## src/rtl/booth2_pkg.sv

```systemverilog
// Shared types, widths and the Booth partial-product scaling helper for
// the sequential radix-4 Booth multiplier.
package booth2_pkg;

  typedef enum logic [1:0] {
    IDLE = 2'd0,
    RUN  = 2'd1,
    DONE = 2'd2
  } state_e;

  localparam int MW   = 4;
  localparam int PW   = 8;
  localparam int ACCW = 10;
  localparam int NDIG = 3;
  localparam int XRW  = 7;

  // {n,p}+n completes the ones'-complement negation, so the 111 digit lands on exactly 0.
  function automatic logic [ACCW-1:0] booth_term(input logic [4:0] p, input logic n,
                                                 input logic [1:0] k);
    logic [5:0]      v;
    logic [ACCW-1:0] ext;
    v   = {n, p} + {5'b00000, n};
    ext = {{(ACCW-6){v[5]}}, v};
    case (k)
      2'd0:    booth_term = ext;
      2'd1:    booth_term = {ext[ACCW-3:0], 2'b00};
      2'd2:    booth_term = {ext[ACCW-5:0], 4'b0000};
      default: booth_term = {ACCW{1'b0}};
    endcase
  endfunction

endpackage

```

## src/rtl/partial_product.sv

```systemverilog
// Radix-4 Booth recode/select: turns a multiplier triplet into a 5-bit
// ones'-complement partial-product magnitude plus its negate/correction bit.
module partial_product
  import booth2_pkg::*;
(
  input  logic          clk,
  input  logic          rst,
  input  logic [2:0]    triplet,
  input  logic [MW-1:0] m,
  output logic [4:0]    p,
  output logic          cout
);

  logic [4:0] mag_s;
  logic       unused_clk_rst_s;

  // Purely combinational; the clock/reset ports exist only for drop-in reuse.
  assign unused_clk_rst_s = clk ^ rst;

  always_comb begin
    mag_s = 5'b00000;
    case (triplet)
      3'b000, 3'b111: mag_s = 5'b00000;
      3'b001, 3'b010: mag_s = {1'b0, m};
      3'b011, 3'b100: mag_s = {m, 1'b0};
      3'b101, 3'b110: mag_s = {1'b0, m};
      default:        mag_s = 5'b00000;
    endcase
  end

  assign p    = triplet[2] ? ~mag_s : mag_s;
  assign cout = triplet[2];

endmodule

```

## src/rtl/booth2_seq_multiplier.sv

```systemverilog
// Sequential radix-4 Booth multiplier, 4x4 unsigned -> 8-bit product.
// One Booth digit is accumulated per RUN cycle; three digits cover the zero-extended multiplier.
module booth2_seq_multiplier
  import booth2_pkg::*;
(
  input  logic       clk,
  input  logic       rst,
  input  logic       start,
  input  logic [3:0] m,
  input  logic [3:0] x,
  output logic       busy,
  output logic       done,
  output logic [7:0] product
);

  state_e          state_q, state_d;
  logic [MW-1:0]   m_q, m_d;
  logic [XRW-1:0]  xr_q, xr_d;
  logic [ACCW-1:0] acc_q, acc_d;
  logic [1:0]      k_q, k_d;
  logic [PW-1:0]   product_q, product_d;
  logic            busy_q, busy_d;
  logic            done_q, done_d;

  logic [2:0]      triplet_s;
  logic [4:0]      pp_p_s;
  logic            pp_cout_s;
  logic [ACCW-1:0] sum_s;

  always_comb begin
    triplet_s = 3'b000;
    case (k_q)
      2'd0:    triplet_s = xr_q[2:0];
      2'd1:    triplet_s = xr_q[4:2];
      2'd2:    triplet_s = xr_q[6:4];
      default: triplet_s = 3'b000;
    endcase
  end

  partial_product u_pp (
    .clk     (clk),
    .rst     (rst),
    .triplet (triplet_s),
    .m       (m_q),
    .p       (pp_p_s),
    .cout    (pp_cout_s)
  );

  // Accumulator wraps modulo 2^10; intermediate negatives resolve by the last digit.
  assign sum_s = acc_q + booth_term(pp_p_s, pp_cout_s, k_q);

  always_comb begin
    state_d   = state_q;
    m_d       = m_q;
    xr_d      = xr_q;
    acc_d     = acc_q;
    k_d       = k_q;
    product_d = product_q;
    busy_d    = busy_q;
    done_d    = 1'b0;
    case (state_q)
      IDLE: begin
        if (start) begin
          m_d     = m;
          xr_d    = {2'b00, x, 1'b0};
          acc_d   = {ACCW{1'b0}};
          k_d     = 2'd0;
          busy_d  = 1'b1;
          state_d = RUN;
        end else begin
          state_d = IDLE;
        end
      end
      RUN: begin
        acc_d = sum_s;
        if (k_q == 2'(NDIG - 1)) begin
          k_d       = 2'd0;
          product_d = sum_s[PW-1:0];
          done_d    = 1'b1;
          state_d   = DONE;
        end else begin
          k_d     = k_q + 2'd1;
          state_d = RUN;
        end
      end
      DONE: begin
        busy_d  = 1'b0;
        state_d = IDLE;
      end
      default: begin
        busy_d  = 1'b0;
        state_d = IDLE;
      end
    endcase
  end

  // State registers; reset wins over any in-flight operation.
  always_ff @(posedge clk) begin
    if (rst) begin
      state_q   <= IDLE;
      m_q       <= {MW{1'b0}};
      xr_q      <= {XRW{1'b0}};
      acc_q     <= {ACCW{1'b0}};
      k_q       <= 2'd0;
      product_q <= {PW{1'b0}};
      busy_q    <= 1'b0;
      done_q    <= 1'b0;
    end else begin
      state_q   <= state_d;
      m_q       <= m_d;
      xr_q      <= xr_d;
      acc_q     <= acc_d;
      k_q       <= k_d;
      product_q <= product_d;
      busy_q    <= busy_d;
      done_q    <= done_d;
    end
  end

  assign busy    = busy_q;
  assign done    = done_q;
  assign product = product_q;

endmodule

```

## config.mk

```make
export PLATFORM = ihp-sg13g2
export DESIGN_NAME = booth2_seq_multiplier
export DESIGN_NICKNAME = d
export VERILOG_FILES = /design/src/rtl/booth2_pkg.sv /design/src/rtl/partial_product.sv /design/src/rtl/booth2_seq_multiplier.sv
export SDC_FILE = /design/constraint.sdc
export NUM_CORES = 1
export LEC_CHECK = 0
export ABC_AREA = 1
export ABC_CLOCK_PERIOD_IN_PS = 4100
export BUFFER_PORTS_ARGS = -buffer_cell sg13g2_buf_2
export CAP_MARGIN = 20
export CORE_ASPECT_RATIO = 1.4
export CORE_MARGIN = 22
export CORE_UTILIZATION = 55
export CTS_CLUSTER_SIZE = 8
export DETAILED_ROUTE_END_ITERATION = 7
export PLACE_DENSITY = 0.73
export SLEW_MARGIN = 40
export SYNTH_ARGS = -nofsm -noshare
export SYNTH_HDL_FRONTEND = slang
export SYNTH_SLANG_ARGS = --single-unit
```

## constraint.sdc

```tcl
create_clock -name clk -period 4.1 [get_ports clk]
set_clock_uncertainty 0.15 [all_clocks]
set_input_delay 0 -clock clk [delete_from_list [all_inputs] [get_ports clk]]
set_output_delay 0 -clock clk [all_outputs]
set_load 0.02 [all_outputs]
```

== After elaboration in Yosys (flattened, before gate mapping) ==
Cells that the tools add are included.
Word-level totals
  output and inout bits: 10
  register bits: 32
Cells by class
  reduce and logical (&&, ||, !) cells: 12
  multiplexer cells: 15
  bitwise logic cells: 2
  equal/unequal tests: 11
  add/subtract/negate cells: 3
Operators with widths (count)
  one-hot mux 10 bit (3 select lines): 1
  one-hot mux 10 bit (2 select lines): 1
  one-hot mux 5 bit (3 select lines): 1
  == test 3 bit, second input constant: 4
  adder 10 bit: 1
  2-to-1 mux 10 bit: 1
  one-hot mux 3 bit (3 select lines): 1
  one-hot mux 2 bit (2 select lines): 2
  AND reduction 2 bit: 4
  adder 6 x 1 -> 6 bit: 1
  == test 3 x 2 -> 1 bit, second input constant: 2
  2-to-1 mux 2 bit: 3
  OR reduction 2 bit: 3
  2-to-1 mux 5 bit: 1
  inverter 5 bit: 1
  == test 2 x 1 -> 1 bit, second input constant: 2
  zero test 2 bit: 2
  OR reduction 4 bit: 1
  == test 3 x 1 -> 1 bit, second input constant: 1
  zero test 3 bit: 1
  2-to-1 mux 1 bit: 3
  adder 2 x 1 -> 2 bit, second input constant: 1
  == test 2 bit, second input constant: 1
  != test 2 bit, second input constant: 1
  3 further kinds: 3

== Depth between registers and ports, before layout ==
  depth in word-level cells: 11
  depth in mapped cells: 27

== Modules after synthesis ==
Synthesis repeated with hierarchy kept, for this count alone.
Second synthesis, totals
  cell total of the unflattened synthesis: 248
  area total of the unflattened synthesis: 3343.7 um2
Modules (own cells, without submodules)
  booth2_seq_multiplier: instances 1, cells an instance 219, sequential area each 1469.7 um2, area an instance 3097.0 um2
  partial_product: instances 1, cells an instance 29, sequential area each 0.0 um2, area an instance 246.8 um2

== Worst setup path before layout ==
OpenSTA, ideal clock, no wires.
  path type: reg2reg
  from: register k_q[0]
  to: register acc_q[7]
  period minus slack after synthesis: 2.079 ns
  data required time: 3.825 ns
  data arrival time: 1.805 ns
  setup time: 0.125 ns
  buffers on the path: 2
  stages on the path, launching flop included: 23
  setup slack: 2.021 ns
  cells stage by stage: dfrbpq_1 -> buf_8 -> nor2_2 -> nand2_1 -> o21ai_1 -> buf_8 -> nand2_2 -> nand3_1 -> nand3_1 -> inv_1 -> nand2_2 -> nand2b_1 -> nand2b_2 -> nand3_1 -> nand3_1 -> xor2_1 -> nand2_2 -> nand2_2 -> nand2_2 -> nand2_1 -> nand2_1 -> nand3_1 -> a21oi_1
On the way
  cells in the longest elaborated chain, start to end: 11
  elaborated cells between the ends (all ways): 22
  those cells by class: 2 x add/sub; 9 x eq/ne; 5 x mux; 1 x bitwise; 5 x reduce/logical
RTL lines
  start: declaration: line booth2_seq_multiplier.sv:20  | logic [1:0] k_q, k_d;
  start signal: assignment: line booth2_seq_multiplier.sv:113  | k_q <= k_d;
  == test 2 bit (tied with other cells): line booth2_pkg.sv:24, booth2_seq_multiplier.sv:32
  one-hot mux 3 bit (3 select lines): line booth2_seq_multiplier.sv:32  | case (k_q)
  == test 3 x 1 -> 1 bit (tied with other cells): line partial_product.sv:22  | case (triplet)
  OR reduction 4 bit (no source line) / OR reduction 2 bit (equally long branches)
  one-hot mux 5 bit (3 select lines): line partial_product.sv:22
  inverter 5 bit: line partial_product.sv:31  | assign p = triplet[2] ? ~mag_s : mag_s;
  2-to-1 mux 5 bit: line partial_product.sv:31
  adder 6 x 1 -> 6 bit: line booth2_pkg.sv:22  | v = {n, p} + {5'b00000, n};
  one-hot mux 10 bit (3 select lines) (*): line booth2_pkg.sv:24  | case (k)
  adder 10 bit (*): line booth2_seq_multiplier.sv:50  | assign sum_s = acc_q + booth_term(pp_p_s, pp_cout_s, k_q);
  one-hot mux 10 bit (2 select lines) (*): line booth2_seq_multiplier.sv:61  | case (state_q)
  end signal: assignment: line booth2_seq_multiplier.sv:103  | acc_q <= {ACCW{1'b0}};
  end: declaration: line booth2_seq_multiplier.sv:19  | logic [ACCW-1:0] acc_q, acc_d;
Every way passes the cells marked *; elsewhere a longest branch is shown, timed or not.
A chain may end at the register's enable or synchronous reset.

== Worst setup path in the final report ==
  from: register k_q[1]
  to: register product_q[6], in the netlist product[6]
On the way
  cells in the longest elaborated chain, start to end: 10
  elaborated cells between the ends (all ways): 22
  those cells by class: 2 x add/sub; 9 x eq/ne; 4 x mux; 1 x bitwise; 6 x reduce/logical
RTL lines
  == test 2 bit (tied with other cells): line booth2_pkg.sv:24, booth2_seq_multiplier.sv:32, booth2_seq_multiplier.sv:76
  one-hot mux 3 bit (3 select lines): line booth2_seq_multiplier.sv:32
  == test 3 x 1 -> 1 bit (tied with other cells): line partial_product.sv:22
  OR reduction 4 bit (no source line) / OR reduction 2 bit (equally long branches)
  one-hot mux 5 bit (3 select lines): line partial_product.sv:22
  inverter 5 bit: line partial_product.sv:31
  2-to-1 mux 5 bit: line partial_product.sv:31
  adder 6 x 1 -> 6 bit: line booth2_pkg.sv:22
  one-hot mux 10 bit (3 select lines): line booth2_pkg.sv:24
  adder 10 bit: line booth2_seq_multiplier.sv:50
  end signal: assignment: line booth2_seq_multiplier.sv:105  | product_q <= {PW{1'b0}};
  end signal: assignment: line booth2_seq_multiplier.sv:114  | product_q <= product_d;
  end: declaration: line booth2_seq_multiplier.sv:21  | logic [PW-1:0] product_q, product_d;
Parallel ways exist; a longest one is shown, timed or not.

==> results.toml <==
[worst_setup_path]
crit_path_start_kind = "register"
path_buf_inv = 4
critPathMaxStageDelay_ns = 0.37
crit_required_ns = 4.04
critical_path_arrival_ns = 2.54
crit_path_end_kind = "register"
path_max_fanout = 8
cpMostUsedCell = "nand2_2"
critPathKind = "register to register"
crit_chain = "inv_1, nand2_1, o21ai_1, inv_4, nand2_2, nand2_2, o21ai_1, inv_1, nand2_2, nand2b_1, nand2b_2, nand3_1, nand3_1, xor2_1, nand2_2, nand2_2, xor2_1, inv_1, o21ai_1"
cp_top_family = "simple AND/OR/NAND/NOR gates"
crit_slowest_cell = "o21ai_1"

[yosys]
synth_ff_type = "dfrbpq_1"
syn_inst = 248
synth.ff_latch_count = 30
synth_seq_area_share_pct = 43.5
yosysWarnings = 1
synth_area_per_cell_um2 = 13.6
syn-cell-area_um2 = 3380
ys_types = 25

[clock_tree]
cts_made_buffers = 9
cts_sinks = 30
postCtsSetupRepairBufs = 0
cts_tree = "done"
htree_levels = 3
cts_root_buf = "buf_4"
clk_pin_slew_worst_paths_ns = 0.04
cts_buffer_depth = 2
insertion_delay_ns = 0.22

[global_routing]
grt_pass1_wl_mm = 10.5
grt_pass1_vias = 1734
gr-total-overflow = 0
antenna_found_initial = 0
grtUsageTotal_pct = 6.66
grt_max_degree = 9

[placement]
place_inst = 296
dp_hpwl_mm = 4.73
gp_congestion = 0.483
portBuffers = 20

[power]
switching_share_pct = 20.6
power_density_nw_per_um2 = 165
clkPwrFrac_pct = 22.8
p_int_mw = 0.532
power_frac_comb_pct = 14.9
p_switching_mw = 0.138
p_seq_share_pct = 62.4
p_leak_nw = 135
vdd_drop_max_mv = 2.88

[floorplan]
start_util_pct = 56.7
io-pin-count = 21
fp-row-count = 24
die_height_um = 137
nWellTaps = 0
die-area_um2 = 15100
dieWidth_um = 110
core_area_um2 = 5970

[final_layout]
drive_gt1_share_pct = 16.3
num-nets-final = 330
syn2layout_area_growth_pct = 20.4
final_cells = 319
n_antenna_cell = 0

[routing]
wl_per_cell_um = 20.1
drtIter0Drc = 89
via_per_inst = 5.46
wirelength_mm = 6.41
metal2Wirelength_mm = 3.96
vias = 1741
wl_metal4_um = 272
final_antenna_net_count = 0
wl_metal3_mm = 2.18
remaining_drc_errors = 0
drt_pre_antenna_iters = 4
highest-signal-layer = "Metal4"

[sta]
setup_tns_ns = 0
drv_fanout = 0
fmax_ghz = 0.385
rsz0062_at_grt = "no"
relSlewSlack_pct = 82.6
setup-violations-final = 0
slew_viol_final = 0
period_needed_ns = 2.60
worst_pin_slew_ns = 0.435
hold_viol = 0
post-route-period-util_pct = 63.4

[run]
maxCapViolations = 0

[min_path]
hp-class = "register to register"

[run_status]
status = "complete, no violations"
==> layer usage <==
layer / GRT usage [%] / vias to the layer above
Metal2: 21.4 / 777
Metal1: - / 932
Metal4: 0.269 / 0
Metal3: 7.32 / 32
Metal5: 0 / -
==> sequential cells by signal, summed over array words and instances (netlist names) <==
signal,flops
k_q,2
m_q,4
state_q,2
busy,1
product,8
acc_q,8
xr_q,4
done,1
==> final cells by class <==
type | instances | area [um2]
Clock inverter | 2 | 10.9
Tie cell | 30 | 218
Multi-Input combinational cell | 178 | 1640
Sequential cell | 30 | 1470
Inverter | 31 | 176
Fill cell | 321 | 1890
Timing Repair Buffer | 39 | 428
Clock buffer | 9 | 131
==> placed cells by master (no fill, tap or decap), drive strengths merged <==
| cell type | count |
|---|---|
| a21oi | 22 |
| nand3b | 1 |
| and2 | 1 |
| nand2 | 61 |
| nor3 | 1 |
| a22oi | 5 |
| dfrbpq | 30 |
| nor2 | 16 |
| buf | 36 |
| tiehi | 30 |
| nand2b | 7 |
| xor2 | 5 |
| inv | 33 |
| dlygate4sd3 | 12 |
| nor2b | 5 |
| o21ai | 22 |
| xnor2 | 7 |
| nand4 | 1 |
| nand3 | 24 |
==> path summary, 6_finish.rpt <==
kind	start	endpoint	slack [ns]	cells past startpoint
setup / recovery	k_q[1]	product[6]	1.50	19
hold / removal	product[2]	product[2]	0.15	2
setup reg to reg	k_q[1]	product[6]	1.50	19
hold reg to reg	product[2]	product[2]	0.15	2
==> through the flow <==
| stage | power [mW] | hold slack [ns] | setup slack, ns | area [um2] | util [%] |
|---|---|---|---|---|---|
| after CTS | 0.671 | 0.154 | 1.52 | 4070 | 68.2 |
| final | 0.670 | 0.151 | 1.50 | 4070 | 68.2 |
| after global routing | 0.697 | 0.170 | 1.28 | 4070 | 68.2 |
| after detailed placement | 0.512 | 0.0603 | 1.55 | 3730 | 62.6 |
| after global placement | 0.512 | 0.0604 | 1.59 | 3730 | 62.6 |
| after floorplan | 0.493 | -0.0224 | 2.02 | 3590 | - |
==> power by group through the flow <==
stage / clock network, mW / registers (mW) / logic [mW]
finish: 0.152 / 0.418 / 0.0998
global route: 0.167 / 0.419 / 0.111
CTS: 0.155 / 0.418 / 0.0985
detailed placement: 0 / 0.422 / 0.0900
global placement: 0 / 0.422 / 0.0902
floorplan: 0 / 0.421 / 0.0722
==> synth_stat cells, types with 2 or more instances <==
master	n	area share [%]
a21oi_2	2	0.86
inv_1	29	4.7
nor2_2	4	1.3
a22oi_1	5	1.6
nand2b_2	2	0.86
nand3_1	24	6.4
nand2_2	13	4.2
o21ai_1	22	5.9
a21oi_1	20	5.4
buf_8	2	1.4
xor2_1	5	2.1
buf_1	6	1.3
dfrbpq_1	30	43
nor2b_1	5	1.3
xnor2_1	7	3.0
nor2_1	12	2.6
nand2_1	48	10
nand2b_1	5	1.3
==> logic make-up after synthesis <==
kind of cell	synth area share, %
compound gates	13.7
xor+xnor	5.15
buf+inv	7.89
flops	43.5
other cells	0.215
simple gates	29.6
==> tightest hold or removal path, cell delays in order, from the launching register on <==
cell and delay, ns:
dfrbpq_1 0.18, nand3_1 0.04, o21ai_1 0.04
==> what timing repair did <==
item                      in CTS  in global routing
resized for setup              0                  0
hold buffers                  12                  0
hold endpoints to repair      22                  0
No activity file was read; power rests on OpenSTA's default activity.
